## src/rtl/mdu_pkg.sv

```systemverilog
// Shared definitions for the iterative HI/LO multiply/divide unit.
// Op codes, FSM state type and iteration count.
package mdu_pkg;

   localparam int unsigned ITER_COUNT = 32;

   localparam logic [2:0] OP_MULT  = 3'd0;
   localparam logic [2:0] OP_MULTU = 3'd1;
   localparam logic [2:0] OP_DIV   = 3'd2;
   localparam logic [2:0] OP_DIVU  = 3'd3;
   localparam logic [2:0] OP_MTHI  = 3'd4;
   localparam logic [2:0] OP_MTLO  = 3'd5;

   typedef enum logic [1:0] {IDLE, MUL, DIV, FIX} mdu_state_e;

endpackage

```

## src/rtl/mdu_sign_fix.sv

```systemverilog
// Combinational sign helpers: operand absolute values on entry and result
// negation on exit (64-bit for products, per-half for quotient/remainder).
module mdu_sign_fix #(
   parameter int unsigned WIDTH = 32
) (
   input  logic             is_signed,
   input  logic [WIDTH-1:0] a_in,
   input  logic [WIDTH-1:0] b_in,
   output logic [WIDTH-1:0] a_abs,
   output logic [WIDTH-1:0] b_abs,
   output logic             a_neg,
   output logic             b_neg,
   input  logic             wide,
   input  logic             neg_hi,
   input  logic             neg_lo,
   input  logic [WIDTH-1:0] res_hi,
   input  logic [WIDTH-1:0] res_lo,
   output logic [WIDTH-1:0] fix_hi,
   output logic [WIDTH-1:0] fix_lo
);

   logic [2*WIDTH-1:0] wide_neg;

   always_comb begin
      a_neg = is_signed & a_in[WIDTH-1];
      b_neg = is_signed & b_in[WIDTH-1];
      a_abs = a_neg ? -a_in : a_in;
      b_abs = b_neg ? -b_in : b_in;

      wide_neg = -{res_hi, res_lo};
      if (wide) begin
         // Product negation must carry across the HI/LO boundary.
         {fix_hi, fix_lo} = neg_lo ? wide_neg : {res_hi, res_lo};
      end else begin
         fix_hi = neg_hi ? -res_hi : res_hi;
         fix_lo = neg_lo ? -res_lo : res_lo;
      end
   end

endmodule

```

## src/rtl/mult_div_unit.sv

```systemverilog
// Iterative MIPS HI/LO multiply/divide unit: shift-add multiply, restoring
// divide, fixed 33-cycle latency, MTHI/MTLO single-cycle writes.
module mult_div_unit
   import mdu_pkg::*;
#(
   parameter int unsigned WIDTH = 32
) (
   input  logic             clk,
   input  logic             resetN,
   input  logic             start,
   input  logic [2:0]       op,
   input  logic [WIDTH-1:0] operandA,
   input  logic [WIDTH-1:0] operandB,
   output logic             busy,
   output logic             done,
   output logic             divZero,
   output logic [WIDTH-1:0] hi,
   output logic [WIDTH-1:0] lo
);

   localparam int unsigned CntW = $clog2(ITER_COUNT);
   localparam logic [CntW-1:0] LastCnt = CntW'(ITER_COUNT - 1);

   mdu_state_e state_q, state_d;

   logic [2*WIDTH-1:0] work_q, work_d;
   logic [WIDTH-1:0]   mcand_q, mcand_d;
   logic [WIDTH-1:0]   hi_q, hi_d, lo_q, lo_d;
   logic [CntW-1:0]    cnt_q, cnt_d;
   logic               kind_mul_q, kind_mul_d;
   logic               neg_hi_q, neg_hi_d, neg_lo_q, neg_lo_d;
   logic               div_zero_q, div_zero_d;
   logic               done_q, done_d;

   logic               accept, op_mul, op_div, op_signed;
   logic [WIDTH-1:0]   a_abs, b_abs, fix_hi, fix_lo;
   logic               a_neg, b_neg;
   logic [WIDTH:0]     mul_sum, rem_shift, rem_diff;
   logic               fits;
   logic [2*WIDTH-1:0] mul_next, div_next;

   assign accept    = start && (state_q == IDLE);
   assign op_mul    = (op == OP_MULT) || (op == OP_MULTU);
   assign op_div    = (op == OP_DIV) || (op == OP_DIVU);
   assign op_signed = (op == OP_MULT) || (op == OP_DIV);

   mdu_sign_fix #(
      .WIDTH(WIDTH)
   ) u_sign_fix (
      .is_signed(op_signed),
      .a_in     (operandA),
      .b_in     (operandB),
      .a_abs    (a_abs),
      .b_abs    (b_abs),
      .a_neg    (a_neg),
      .b_neg    (b_neg),
      .wide     (kind_mul_q),
      .neg_hi   (neg_hi_q),
      .neg_lo   (neg_lo_q),
      .res_hi   (work_q[2*WIDTH-1:WIDTH]),
      .res_lo   (work_q[WIDTH-1:0]),
      .fix_hi   (fix_hi),
      .fix_lo   (fix_lo)
   );

   // One iteration step of each algorithm; work_q holds {upper, lower} halves.
   always_comb begin
      mul_sum   = {1'b0, work_q[2*WIDTH-1:WIDTH]} + (work_q[0] ? {1'b0, mcand_q} : '0);
      mul_next  = {mul_sum, work_q[WIDTH-1:1]};
      rem_shift = {work_q[2*WIDTH-1:WIDTH], work_q[WIDTH-1]};
      fits      = rem_shift >= {1'b0, mcand_q};
      rem_diff  = rem_shift - {1'b0, mcand_q};
      div_next  = {fits ? rem_diff[WIDTH-1:0] : rem_shift[WIDTH-1:0],
                   work_q[WIDTH-2:0], fits};
   end

   always_ff @(posedge clk or negedge resetN) begin
      if (!resetN) begin
         state_q <= IDLE;
      end else begin
         state_q <= state_d;
      end
   end

   always_comb begin
      state_d = state_q;
      unique case (state_q)
         IDLE: begin
            if (accept && op_mul) begin
               state_d = MUL;
            end else if (accept && op_div) begin
               state_d = DIV;
            end
         end
         MUL, DIV: begin
            if (cnt_q == LastCnt) begin
               state_d = FIX;
            end
         end
         FIX:     state_d = IDLE;
         default: state_d = IDLE;
      endcase
   end

   always_comb begin
      busy    = (state_q != IDLE);
      done    = done_q;
      divZero = div_zero_q;
      hi      = hi_q;
      lo      = lo_q;
   end

   always_comb begin
      work_d     = work_q;
      mcand_d    = mcand_q;
      hi_d       = hi_q;
      lo_d       = lo_q;
      cnt_d      = cnt_q;
      kind_mul_d = kind_mul_q;
      neg_hi_d   = neg_hi_q;
      neg_lo_d   = neg_lo_q;
      div_zero_d = div_zero_q;
      done_d     = 1'b0;
      unique case (state_q)
         IDLE: begin
            if (accept && (op_mul || op_div)) begin
               kind_mul_d = op_mul;
               mcand_d    = op_mul ? a_abs : b_abs;
               work_d     = {{WIDTH{1'b0}}, op_mul ? b_abs : a_abs};
               neg_lo_d   = a_neg ^ b_neg;
               // Remainder follows the dividend's sign.
               neg_hi_d   = op_mul ? (a_neg ^ b_neg) : a_neg;
               cnt_d      = '0;
               div_zero_d = 1'b0;
            end else if (accept && (op == OP_MTHI)) begin
               hi_d = operandA;
            end else if (accept && (op == OP_MTLO)) begin
               lo_d = operandA;
            end
         end
         MUL: begin
            work_d = mul_next;
            cnt_d  = cnt_q + CntW'(1);
         end
         DIV: begin
            work_d = div_next;
            cnt_d  = cnt_q + CntW'(1);
         end
         FIX: begin
            // A zero divisor leaves |dividend| in the remainder, so HI restores it.
            div_zero_d = !kind_mul_q && (mcand_q == '0);
            hi_d       = fix_hi;
            lo_d       = div_zero_d ? '1 : fix_lo;
            done_d     = 1'b1;
         end
         default: ;
      endcase
   end

   always_ff @(posedge clk or negedge resetN) begin
      if (!resetN) begin
         work_q     <= '0;
         mcand_q    <= '0;
         hi_q       <= '0;
         lo_q       <= '0;
         cnt_q      <= '0;
         kind_mul_q <= 1'b0;
         neg_hi_q   <= 1'b0;
         neg_lo_q   <= 1'b0;
         div_zero_q <= 1'b0;
         done_q     <= 1'b0;
      end else begin
         work_q     <= work_d;
         mcand_q    <= mcand_d;
         hi_q       <= hi_d;
         lo_q       <= lo_d;
         cnt_q      <= cnt_d;
         kind_mul_q <= kind_mul_d;
         neg_hi_q   <= neg_hi_d;
         neg_lo_q   <= neg_lo_d;
         div_zero_q <= div_zero_d;
         done_q     <= done_d;
      end
   end

endmodule

```

## config.mk

```make
export PLATFORM = asap7
export DESIGN_NAME = mult_div_unit
export DESIGN_NICKNAME = d
export VERILOG_FILES = /design/src/rtl/mdu_pkg.sv /design/src/rtl/mdu_sign_fix.sv /design/src/rtl/mult_div_unit.sv
export SDC_FILE = /design/constraint.sdc
export NUM_CORES = 1
export LEC_CHECK = 0
export BUFFER_PORTS_ARGS = -buffer_cell BUFx3_ASAP7_75t_R
export CAP_MARGIN = 0
export CORE_MARGIN = 0.5
export CORE_UTILIZATION = 55
export CORNER = BC
export CTS_BUF_LIST = BUFx4_ASAP7_75t_R
export CTS_CLUSTER_DIAMETER = 15
export DETAILED_ROUTE_END_ITERATION = 7
export GPL_ROUTABILITY_DRIVEN = 0
export HOLD_SLACK_MARGIN = 10.0
export PLACE_DENSITY = 0.83
export REMOVE_ABC_BUFFERS = 1
export SETUP_SLACK_MARGIN = 30.0
export SLEW_MARGIN = 30
export SYNTH_ARGS = -nofsm -noshare
export SYNTH_HDL_FRONTEND = slang
export SYNTH_SLANG_ARGS = --single-unit
```

## constraint.sdc

```tcl
# times in ps, capacitances in fF
create_clock -name clk -period 738 [get_ports clk]
set_input_delay 184.5 -clock clk [delete_from_list [all_inputs] [get_ports clk]]
set_output_delay 184.5 -clock clk [all_outputs]
set_load 10 [all_outputs]
```

==> Implementation_results.wiki, run 1 <==
{| class="wikitable"
! Metric !! Value
|-
| M2 routed wirelength after detailed routing || 2.223 mm
|-
| Share of layout cells above drive strength 1 || 41.60%
|-
| Total global-route track usage || between 10% and 20%
|-
| Area overhead of the layout relative to synthesis || 6.464%
|-
| Largest delay contributor family on the critical path || compound AO/OA/AOI/OAI gates
|-
| Number of slew-limit violations in the final report || 0
|-
| Setup repair after global routing missed its margin || false
|-
| Vias after detailed routing || 22230
|-
| Starting DRT DRC Count || 636
|-
| Number of diodes || 0
|-
| Average wire per standard cell || 2.893 um
|-
| Largest net degree at the start of global routing || 109
|-
| Number of cells in the design after placement || 2460
|-
| Combinational power share || 73.6%
|-
| Required time reported for the critical path endpoint || 797 ps
|-
| Slew at the pin closest to its max-slew limit || 220.9 ps
|-
| Endpoints failing setup || 0
|-
| Number of buffers on the longest clock path || 2
|-
| Initial standard-cell utilization of the core || 55.75%
|-
| Net switching power || 2.066 mW
|-
| Clock network fraction of design power || 4.8%
|-
| H-tree depth reported by CTS || 4
|-
| Sequence of cells on the critical path || INVx1, OA222x2, OA31x2, OR2x2, AND3x1, NOR3x1, OAI21x1, INVx1, OR3x1, AO32x1, OA31x2
|-
| Arrival time worst endpoint || 544 ps
|-
| Post-CTS Resized || 0
|-
| Min-Delay Path Class || reg2reg
|-
| Synthesized area || 268.6 um^2
|-
| Number of sinks handled by clock tree synthesis || 172
|-
| Clk slew on worst S/H paths || 24 ps
|-
| Achievable Freq || slightly above 2 GHz
|-
| Wire length after detailed routing || between 7 and 8 mm
|-
| Count of filler cells inserted in the layout || ~2400
|-
| Sequential share of the synthesized area || between 20% and 30%
|-
| Critical Path End Type || register
|-
| Run status || completed
|-
| Multi-input gate area in the final layout || about 180 um^2
|-
| Latest clock arrival within the worst-skew pair || ~65 ps
|-
| Pwr per Cell Area || 16150 mW/mm^2
|-
| Vias in the first global route || around 20000
|-
| Avg Cell Area, Syn || 0.1247 um^2
|-
| Wire length of the first global-routing pass || 10.73 mm
|-
| Worst hold slack after final layout || 39.16 ps
|-
| Sequential Power Share || 21.6%
|-
| Per-cell via count in the routed design || 8.907
|-
| Height of the die || 23.10 um
|-
| Switching share of power || between 40 and 50%
|-
| Sum of net half-perimeters after detailed placement || 5.295 mm
|-
| Postcts setup bufs || 0
|-
| Most common library cell in the layout ignoring fill and taps || XNOR2x2
|-
| Die Width || 23.10 um
|-
| Number of rows created at floorplan || 81
|-
| Sum of negative setup slack || 0 ps
|-
| Worst max-slew margin expressed relative to the limit || ~31%
|-
| Hold Buf Count CTS || 0
|-
| Cell internal pwr || 2.554 mW
|-
| Total design power || 4.620 mW
|-
| Warnings from Yosys || 1
|-
| Maximum Capacitance Violations || 0
|-
| Detailed-route DRC error count || 0
|-
| Cell type of the slowest stage on the worst timing path || OAI21x1
|-
| M4 wire length || 1.152 mm
|-
| Leak || about 180 nW
|-
| Category of the worst setup path launch point || register
|-
| Flip-flop and latch count after synthesis || 172
|-
| Number of port buffers || ~140
|-
| Die footprint || 533.6 um^2
|-
| Number of hold violations in the final report || 0
|-
| Number of different library cells in the post-synthesis netlist || 43
|-
| Area of the core || between 400 and 500 um^2
|-
| Cells after synthesis || 2155
|-
| Max rail drop VDD || 8615 uV
|-
| Top library cells by usage in the layout, fill and taps aside || 238 x XNOR2x2, 224 x AO21x1, 174 x INVx1, 172 x DFFASRHQNx1, 172 x TIEHIx1
|-
| Number of buffers created by CTS || 17
|-
| Peak fanout along the critical path || 35
|-
| Critical path type || reg2reg
|-
| Number of nets in the layout || 2393
|-
| Clock tree root driver cell || BUFx4
|-
| M3 Wirelength || between 3 and 4 mm
|-
| Number of detailed-routing iterations run before antenna repair || 5
|-
| Maximum clock skew at final layout || 5.398 ps
|-
| Maximum cell stage delay along the critical path || between 90 and 100 ps
|-
| Final period util || 65.66%
|-
| TritonCTS clock tree || built
|-
| I/O pin total || 137
|-
| Final ANT Viol Nets || 0
|-
| Total buffers and inverters traversed by the critical path || 2
|-
| Register cell area after layout || 65.20 um^2
|-
| Shortest clock period the worst path allows after layout || 484.6 ps
|-
| Final standard cell count with taps included and fillers excluded || 2496
|-
| Leftover overflow at the end of global routing || 0
|}
[Yosys cell counts, drive strengths merged]
master / n / area (um^2)
OA31: 4 / 0.8748
NOR2: 72 / 6.299
OA33: 1 / 0.1458
AOI22: 7 / 1.021
OA21: 138 / 14.08
OAI21: 28 / 3.266
AO211: 2 / 0.4666
NAND2: 90 / 7.873
AOI211: 14 / 2.449
OR5: 8 / 0.9331
AO32: 28 / 3.266
TIEHI: 1 / 0.04374
OR4: 17 / 1.750
AND3: 73 / 6.503
AND4: 49 / 5.001
OAI22: 4 / 0.5832
AO21: 224 / 19.60
INV: 174 / 7.611
AO222: 23 / 4.024
XOR2: 21 / 3.368
NAND3: 2 / 0.3208
OA222: 1 / 0.1750
XNOR2: 238 / 38.17
MAJ: 29 / 3.805
AND2: 169 / 14.78
AOI221: 3 / 0.6124
OA211: 70 / 8.165
FA: 2 / 0.4082
AO22: 45 / 5.905
NOR3: 1 / 0.1604
AO31: 1 / 0.2333
OA22: 7 / 1.021
OR2: 77 / 6.736
BUF: 178 / 12.99
AO221: 37 / 5.395
OR3: 64 / 5.599
DFFASRHQN: 172 / 65.20
AOI21: 63 / 7.348
AND5: 18 / 2.449
[flip-flops by register name (all words and copies together) (netlist names)]
name        cells
cnt_q           5
divZero         1
done            1
hi             32
kind_mul_q      1
lo             32
mcand_q        32
neg_hi_q        1
neg_lo_q        1
state_q         2
work_q         64
[metal layers]
layer  global-route usage (%)  up-vias  part of all wire [%]
M7                          0        -                     0
M6                          0        0                 0.055
M5                      3.341        4                   2.7
M4                      4.851      222                    16
M3                      33.42     2217                    50
M2                      36.59    12070                    31
M1                          -     7723                     -
[path summary, 6_finish.rpt]
| check | startpoint | endpoint | slack, ps | cells past startpoint |
|---|---|---|---|---|
| setup / recovery | work_q[32] | work_q[61] | 253 | 11 |
| hold / removal | lo[20] | lo[20] | 39 | 1 |
| setup reg to reg | work_q[32] | work_q[61] | 253 | 11 |
| hold reg to reg | lo[20] | lo[20] | 39 | 1 |
| max in group asynchronous | resetN | done | 476 | 3 |
| min in group asynchronous | resetN | lo[5] | 123 | 1 |
[power groups by stage]
stage / sequential (mW) / combinational (mW) / clock [mW]
2_1_floorplan: 0.953 / 2.93 / 0
3_5_place_dp: 0.999 / 3.35 / 0
4_1_cts: 0.987 / 3.36 / 0.221
5_1_grt: 1.01 / 3.49 / 0.233
3_3_place_gp: 0.994 / 3.31 / 0
6_report: 0.998 / 3.40 / 0.223
[per-stage QoR]
| step | setup slack [ps] | area (um^2) | util (%) |
|---|---|---|---|
| floorplan | 122.2 | 263.1 | - |
| global placement | 216.6 | 280.9 | 58.29 |
| detailed placement | 216.0 | 281.2 | 58.35 |
| CTS | 260.1 | 285.0 | 59.14 |
| global route | 243.7 | 286.0 | 59.36 |
| finish | 253.4 | 286.0 | 59.36 |
[worst reg2reg max path: cells and delay by family (launching register included)]
| kind | cells | stage delay, ps |
|---|---|---|
| flops | 1 | 76 |
| compound gates | 5 | 189 |
| simple gates | 4 | 98 |
| buf+inv | 2 | 116 |
[cells by family (layout without fill, tap and decap cells)]
| group | after synthesis | count (layout) | synth area share [%] |
|---|---|---|---|
| AOI/OAI and AO/OA | 700 | 700 | 29.27 |
| xor gates and xnor gates | 259 | 259 | 15.46 |
| adders and majority gates | 31 | 31 | 1.569 |
| buffers and inverters | 352 | 360 | 7.669 |
| DFF | 172 | 172 | 24.27 |
| other | 1 | 172 | 0.01628 |
| and+or+nand+nor | 640 | 640 | 21.74 |
[final cells by class]
type	count	share of cell area, %
tie cells	172	2.631
clock buffers	18	0.6423
flip-flops and latches	172	22.80
multi-input cells	1630	63.91
well taps	162	1.652
inverters	174	2.661
clock inverters	14	0.6831
repair buffers	154	5.021
No activity file was read; power rests on OpenSTA's default activity.
==> run 2: changes to the inputs <==
--- a/config.mk
+++ b/config.mk
@@ -5,6 +5,7 @@
 export SDC_FILE = /design/constraint.sdc
 export NUM_CORES = 1
 export LEC_CHECK = 0
+export ABC_AREA = 1
 export BUFFER_PORTS_ARGS = -buffer_cell BUFx3_ASAP7_75t_R
 export CAP_MARGIN = 0
 export CORE_MARGIN = 0.5
==> constraint.sdc (replaced) <==
# times in ps, capacitances in fF
create_clock -name clk -period 490 [get_ports clk]
set_input_delay 122.5 -clock clk [delete_from_list [all_inputs] [get_ports clk]]
set_output_delay 122.5 -clock clk [all_outputs]
set_load 10 [all_outputs]
==> run 2 against run 1 <==
  * First-iteration DRC count fell by 4.9%
  * Sequential share of layout area fell by 3.2 points
  * Worst setup slack got worse by 230 ps
  * Final cell count rose by 27%
  * Sequential power rose by 45%
  * Largest power group unchanged
  * Area after synthesis rose by 16%
  * Die area rose by 16%
  * Largest cell class unchanged
  * Register-to-register slack got worse by 230 ps
  * Routed wire length rose by 17%
  * Synthesized cell count rose by 28%
  * Global-route usage rose by 0.46 points
==> Implementation_results.wiki, run 2 <==
{| class="wikitable"
! Metric !! Value
|-
| Run status || completed
|-
| Shortest clock period the worst path allows after layout || 463.0 ps (-21.56 ps)
|-
| Fraction of synthesis flops using an asynchronous set or reset pin || 100.0% (unchanged)
|-
| Yosys top cell by area || DFFASRHQNx1
|-
| Wire length after detailed routing || 8.476 mm (+17%)
|-
| I/O pin total || 137 (unchanged)
|-
| Sequential share of the synthesized area || 20.84% (-3.4 points)
|-
| Max FFs per register || 64 (unchanged)
|-
| Area of the core || 564.5 um^2 (+17%)
|-
| TritonCTS clock tree || built
|-
| Detailed-route DRC error count || 0 (unchanged)
|-
| Starting DRT DRC Count || 605 (-4.9%)
|-
| Register cell area after layout || 65.20 um^2 (unchanged)
|-
| Latest clock arrival within the worst-skew pair || 63 ps (-2 ps)
|-
| Worst max-slew margin expressed relative to the limit || 31.49% (+0.53 points)
|-
| Total design power || 8.646 mW (+87%)
|-
| Final design area excluding fillers || 333.4 um^2 (+17%)
|-
| Maximum Capacitance Violations || 0 (unchanged)
|-
| Number of buffers on the longest clock path || 2 (unchanged)
|-
| M3 Wirelength || 4.379 mm (+20%)
|-
| Number of port buffers || 136 (unchanged)
|-
| Multi-input gate area in the final layout || 217.0 um^2 (+19%)
|-
| Per-cell via count in the routed design || 8.113 (-8.9%)
|-
| Area after detailed placement || 328.8 um^2 (+17%)
|-
| Endpoints failing setup || 0 (unchanged)
|-
| Number of sinks handled by clock tree synthesis || 172 (unchanged)
|-
| Warnings from Yosys || 1 (unchanged)
|-
| Maximum clock skew at final layout || 5.420 ps (+0.02193 ps)
|-
| Number of detailed-routing iterations run before antenna repair || 5 (unchanged)
|-
| Ranking of synthesized cells by instance count || 423 x INVx1, 304 x NOR2x1, 293 x NAND2x1
|-
| Uppermost metal layer occupied by signal nets || M5
|-
| Arrival time worst endpoint || 522 ps (-22 ps)
|-
| Critical Path End Type || register
|-
| Clk slew on worst S/H paths || 24 ps (about the same)
|-
| Required time reported for the critical path endpoint || 549 ps (-248 ps)
|-
| Category of the worst setup path launch point || register
|-
| Vias in the first global route || 23050 (+17%)
|-
| Synthesized area || 312.9 um^2 (+16%)
|-
| Average wire per standard cell || 2.672 um (-7.6%)
|-
| Postcts setup bufs || 0 (unchanged)
|-
| Cells after synthesis || 2766 (+28%)
|-
| Clock tree root driver cell || BUFx4
|-
| Initial standard-cell utilization of the core || 55.43% (-0.33 points)
|-
| Post-CTS Resized || 0 (unchanged)
|-
| Die Width || 24.85 um (+7.6%)
|-
| Sum of negative setup slack || 0 ps (unchanged)
|-
| Wire length of the first global-routing pass || 12.67 mm (+18%)
|-
| Count of filler cells inserted in the layout || 2816 (+20%)
|-
| Max rail drop VDD || 9896 uV (+15%)
|-
| Leftover overflow at the end of global routing || 0 (unchanged)
|-
| Pwr per Cell Area || 25930 mW/mm^2 (+61%)
|-
| End-of-flow core utilization || 59.06% (-0.30 points)
|-
| Leading cell types by total area after synthesis || DFFASRHQNx1 21%, AOI21x1 9.8%, NOR2x1 8.5%
|-
| Height of the die || 24.85 um (+7.6%)
|-
| Sum of net half-perimeters after detailed placement || 6.884 mm (+30%)
|-
| Setup repair after global routing missed its margin || false
|-
| Number of different library cells in the post-synthesis netlist || 44 (+2.3%)
|-
| Number of hold violations in the final report || 0 (unchanged)
|-
| Area share of and/or/nand/nor cells after synthesis || 29.70% (+8.0 points)
|-
| Share of layout cells above drive strength 1 || 22.53% (-19 points)
|-
| Most common library cell in the layout ignoring fill and taps || INVx1
|-
| Hold Buf Count CTS || 0 (unchanged)
|-
| Top library cells by usage in the layout, fill and taps aside || 421 x INVx1, 302 x NOR2x1, 293 x NAND2x1, 262 x AOI21x1, 200 x OAI21x1
|-
| Number of slew-limit violations in the final report || 0 (unchanged)
|-
| Number of diodes || 0 (unchanged)
|-
| Min-Delay Path Class || reg2reg
|-
| Critical path type || reg2reg
|-
| Adder-cell share of the synthesized area || 0.4240% (-1.1 points)
|-
| Area overhead of the layout relative to synthesis || 6.556% (about the same)
|-
| Avg Cell Area, Syn || 0.1131 um^2 (-9.3%)
|-
| Total global-route track usage || 16.50% (+0.46 points)
|-
| Number of buffers created by CTS || 17 (unchanged)
|-
| Compound-cell area share of the yosys netlist || 31.92% (+2.7 points)
|-
| Number of rows created at floorplan || 88 (+8.6%)
|-
| M2 routed wirelength after detailed routing || 2.598 mm (+17%)
|-
| Prevailing post-synth register cell || DFFASRHQNx1
|-
| Flip-flop and latch count after synthesis || 172 (unchanged)
|-
| Achievable Freq || 2.160 GHz (+4.7%)
|-
| Final period util || 94.49% (+29 points)
|-
| Slew at the pin closest to its max-slew limit || 219.2 ps (-1.694 ps)
|-
| Number of nets in the layout || 3055 (+28%)
|-
| Largest register by flop count || work_q
|-
| H-tree depth reported by CTS || 4 (unchanged)
|-
| Vias after detailed routing || 25740 (+16%)
|-
| Most instantiated library cell after synthesis || INVx1
|-
| Die footprint || 617.6 um^2 (+16%)
|-
| Final ANT Viol Nets || 0 (unchanged)
|-
| XOR/XNOR share of the synthesized area || 7.274% (-8.2 points)
|-
| Peak fanout along the critical path || 92 (+160%)
|-
| Portion of synthesized cell area occupied by the leading cell type || 20.84% (-3.4 points)
|-
| M4 wire length || 1.203 mm (+4.4%)
|-
| Dominant combinational cell family by area after synthesis || compound AO/OA/AOI/OAI gates
|-
| Leak || 185.5 nW (+3.2%)
|-
| Largest net degree at the start of global routing || 93 (-15%)
|}
[run 2: cells by family after synthesis]
logic type / after synthesis
fa+ha+maj: 9
flops: 172
compound gates: 878
simple gates: 989
other cells: 1
buf+inv: 576
xor+xnor: 141
[run 2: through the flow]
step,cells,worst slack (ps),hold WS (ps)
final,3172,26.99,40.13
after global routing,3172,49.54,40.87
after CTS,3170,78.00,39.82
after detailed placement,3138,57.23,39.34
after global placement,3138,58.13,39.59
after floorplan,2802,-338.1,36.90
[run 2: per-layer routing]
metal	up-vias	GRT usage, %
M3	2348	35.91
M5	0	4.055
M2	13870	36.25
M7	-	0
M1	9256	-
M6	0	0
M4	263	3.672
[run 2: where the power goes]
group	leakage [nW]	switching [mW]	total, mW	internal [mW]
logic	163	4.19	6.87	2.67
clock network	2.34	0.220	0.325	0.105
registers	20.5	0.486	1.45	0.969
total	186	4.90	8.65	3.75
[run 2: layout make-up]
| cell class | count | share of cell area, % |
|---|---|---|
| clock buffer | 17 | 0.5204 |
| clock inverter | 15 | 0.6647 |
| inverter | 441 | 5.877 |
| multi-input combinational | 2017 | 65.09 |
| sequential | 172 | 19.56 |
| tap | 176 | 1.539 |
| tie | 172 | 2.256 |
| timing repair buffer | 162 | 4.495 |
[run 2: worst paths after layout]
kind,depth (start not counted),slack [ps],to,startpoint
min in group asynchronous,1,53,lo[7],resetN
max in group asynchronous,3,343,hi[24],resetN
min reg2reg,1,40,lo[5],lo[5]
min,1,40,lo[5],lo[5]
max,9,27,cnt_q[2],state_q[0]
max reg2reg,9,27,cnt_q[2],state_q[0]
[run 2: worst max-delay path, stage by stage (launching register included)]
cell	delay, ps
DFFASRHQNx1	64
INVx1	22
AND2x2	20
NOR2x1	12
INVx2	40
NOR2x2	21
BUFx6f	29
INVx1	130
OAI21x1	24
AO22x1	27
==> run 3: changes to the inputs <==
--- a/config.mk
+++ b/config.mk
@@ -8,6 +8,7 @@
 export ABC_AREA = 1
 export BUFFER_PORTS_ARGS = -buffer_cell BUFx3_ASAP7_75t_R
 export CAP_MARGIN = 0
+export CORE_ASPECT_RATIO = 0.9
 export CORE_MARGIN = 0.5
 export CORE_UTILIZATION = 55
 export CORNER = BC
==> run 3 against run 2 <==
  * First-iteration DRC count up 0.99%
  * Clock power shrank 4%
  * Clock skew grew 2.5 ps
  * Sequential power about the same
  * Design area is 0.54% lower
  * Maximum frequency rose by 10%
  * Total power decreased by 0.11%
  * Hold slack gained 0.095 ps
  * Count of clock-buffer cells in the layout increased by 3
  * Critical path type unchanged
  * Critical endpoint is now lo[8]
  * Largest cell class unchanged
  * Highest routed layer is now M7
==> Implementation_results.wiki, run 3 (synthesized netlist as in run 2, its figures left out) <==
{| class="wikitable"
! Metric !! Value
|-
| Critical path type || reg2reg
|-
| Number of buffers on the longest clock path || 2 (unchanged)
|-
| Register cell area after layout || 65.20 um^2 (unchanged)
|-
| Sum of net half-perimeters after detailed placement || 6.870 mm (-0.19%)
|-
| Shortest clock period the worst path allows after layout || 420.0 ps (-42.97 ps)
|-
| Die Width || 26.14 um (+5.2%)
|-
| Setup repair after global routing missed its margin || false
|-
| Origin of the critical flop-to-flop path || state_q[0]
|-
| Slew at the pin closest to its max-slew limit || 238.8 ps (+19.60 ps)
|-
| Worst max-slew margin expressed relative to the limit || 25.36% (-6.1 points)
|-
| Number of slew-limit violations in the final report || 0 (unchanged)
|-
| Most common library cell in the layout ignoring fill and taps || INVx1
|-
| Worst setup startpoint || state_q[0]
|-
| Arrival time worst endpoint || 469 ps (-53 ps)
|-
| Required time reported for the critical path endpoint || 539 ps (-10 ps)
|-
| Largest delay contributor family on the critical path || buffers and inverters
|-
| Largest register by flop count || work_q
|-
| Hold Buf Count CTS || 0 (unchanged)
|-
| Endpoints failing setup || 0 (unchanged)
|-
| Per-cell via count in the routed design || 8.160 (+0.58%)
|-
| Number of detailed-routing iterations run before antenna repair || 4 (-1)
|-
| Number of hold violations in the final report || 0 (unchanged)
|-
| Leak || 184.7 nW (-0.43%)
|-
| Maximum cell stage delay along the critical path || 59 ps (-71 ps)
|-
| Flop2flop setup slack || 70 ps (+43 ps)
|-
| Max rail drop VDD || 8863 uV (-10%)
|-
| Achievable Freq || 2.381 GHz (+10%)
|-
| Wire length after detailed routing || 8.582 mm (+1.3%)
|-
| Latest clock arrival within the worst-skew pair || 67 ps (+4 ps)
|-
| Multi-input gate area in the final layout || 217.0 um^2 (unchanged)
|-
| Run status || completed
|-
| Post-CTS Resized || 0 (unchanged)
|-
| Sequence of cells on the critical path || INVx1, AND2x2, NOR2x1, BUFx3, INVx2, NOR2x2, AND2x2, INVx1, BUFx3, AOI211x1, AOI22x1
|-
| Min-Delay Path Class || reg2reg
|-
| Postcts setup bufs || 0 (unchanged)
|-
| TritonCTS clock tree || built
|-
| Die footprint || 617.7 um^2 (about the same)
|-
| Number of sinks handled by clock tree synthesis || 172 (unchanged)
|-
| Reg2Reg Depth || 11 (+2)
|-
| Final standard cell count with taps included and fillers excluded || 3159 (-0.41%)
|-
| H-tree depth reported by CTS || 4 (unchanged)
|-
| Maximum Capacitance Violations || 0 (unchanged)
|-
| Pwr per Cell Area || 26040 mW/mm^2 (+0.43%)
|-
| Total design power || 8.636 mW (-0.11%)
|-
| Total global-route track usage || 16.70% (+0.20 points)
|-
| Max FFs per register || 64 (unchanged)
|-
| Number of nets in the layout || 3054 (-0.033%)
|-
| Final ANT Viol Nets || 0 (unchanged)
|-
| Hold path cells || 1 (unchanged)
|-
| Critical Path End || lo[8]
|-
| Maximum clock skew at final layout || 7.948 ps (+2.528 ps)
|-
| I/O pin total || 137 (unchanged)
|-
| Starting DRT DRC Count || 611 (+0.99%)
|-
| Sum of negative setup slack || 0 ps (unchanged)
|-
| Reg-to-Reg End || lo[8]
|-
| Share of layout cells above drive strength 1 || 22.45% (-0.078 points)
|-
| Largest net degree at the start of global routing || 72 (-23%)
|-
| Peak fanout along the critical path || 28 (-70%)
|-
| Cell type of the slowest stage on the worst timing path || DFFASRHQNx1
|-
| Number of rows created at floorplan || 83 (-5.7%)
|-
| Detailed-route DRC error count || 0 (unchanged)
|-
| Worst hold slack after final layout || 40.22 ps (+0.09470 ps)
|-
| Initial standard-cell utilization of the core || 55.73% (+0.30 points)
|-
| Wire length of the first global-routing pass || 12.76 mm (+0.72%)
|-
| Top library cells by usage in the layout, fill and taps aside || 421 x INVx1, 302 x NOR2x1, 293 x NAND2x1, 262 x AOI21x1, 200 x OAI21x1
|-
| Average wire per standard cell || 2.717 um (+1.7%)
|-
| Number of diodes || 0 (unchanged)
|-
| Category of the worst setup path launch point || register
|-
| Clock tree root driver cell || BUFx4
|-
| Final period util || 85.72% (-8.8 points)
|-
| Total buffers and inverters traversed by the critical path || 5 (+1)
|-
| Leftover overflow at the end of global routing || 0 (unchanged)
|-
| Count of filler cells inserted in the layout || 2818 (+0.071%)
|-
| Number of port buffers || 136 (unchanged)
|-
| Area overhead of the layout relative to synthesis || 5.983%
|-
| Height of the die || 23.63 um (-4.9%)
|-
| Number of buffers created by CTS || 17 (unchanged)
|-
| Clk slew on worst S/H paths || 20 ps (-4 ps)
|-
| Vias after detailed routing || 25780 (+0.16%)
|-
| Vias in the first global route || 23220 (+0.75%)
|-
| WP depth || 11 (+2)
|-
| Critical Path End Type || register
|-
| Number of cells in the design after placement || 3129 (-0.29%)
|-
| Area of the core || 561.5 um^2 (-0.54%)
|}
[run 3: cell count changes in the layout (fill, tap and decap cells not counted), sizes merged]
cell / delta
BUF: +2
CKINVDC: -3
INV: -2
[run 3: worst reg2reg max path: stages (launching register included)]
cell and delay [ps]:
DFFASRHQNx1 59, INVx1 21, AND2x2 21, NOR2x1 8, BUFx3 26, INVx2 66, NOR2x2 33, AND2x2 43
INVx1 28, BUFx3 48, AOI211x1 32, AOI22x1 20
[run 3: worst min path at each step]
stage,from,end,slack [ps]
finish,lo[6],lo[6],40
global placement,lo[14],lo[14],40
floorplan,hi[0],hi[0],37
detailed placement,lo[20],lo[20],39
global route,lo[0],lo[0],41
CTS,lo[24],lo[24],40
[run 3: layer usage]
layer	share of wire, %	global-route usage [%]	wire length [um]	vias to the layer above
M5	3.2	3.647	274	6
M6	0.023	0.01038	2	2
M7	0.082	0.1268	7	-
M1	-	-	-	9252
M3	49	34.29	4233	2419
M2	31	37.71	2691	13830
M4	16	5.692	1374	267
[run 3: area by class of cell]
| type | count | area share [%] |
|---|---|---|
| repair buffers | 161 | 4.335 |
| multi-input cells | 2017 | 65.44 |
| inverters | 441 | 5.909 |
| clock buffers | 20 | 0.6155 |
| tie cells | 172 | 2.269 |
| clock inverters | 10 | 0.3078 |
| flip-flops and latches | 172 | 19.66 |
| well taps | 166 | 1.460 |
[run 3: report_power, final]
part / total, mW / internal [mW] / leakage, nW / switching [mW]
sequential: 1.46 / 0.970 / 20.5 / 0.489
combinational: 6.87 / 2.66 / 162 / 4.20
clock: 0.312 / 0.109 / 2.11 / 0.202
total: 8.64 / 3.74 / 185 / 4.89
[run 3: per-stage QoR]
step	setup WS [ps]	cell area (um^2)	utilization [%]
after detailed placement	81.05	328.6	58.51
after CTS	84.67	331.6	59.06
after global placement	87.57	328.6	58.51
final	69.96	331.6	59.06
after floorplan	-338.1	309.2	-
after global routing	65.10	331.6	59.06
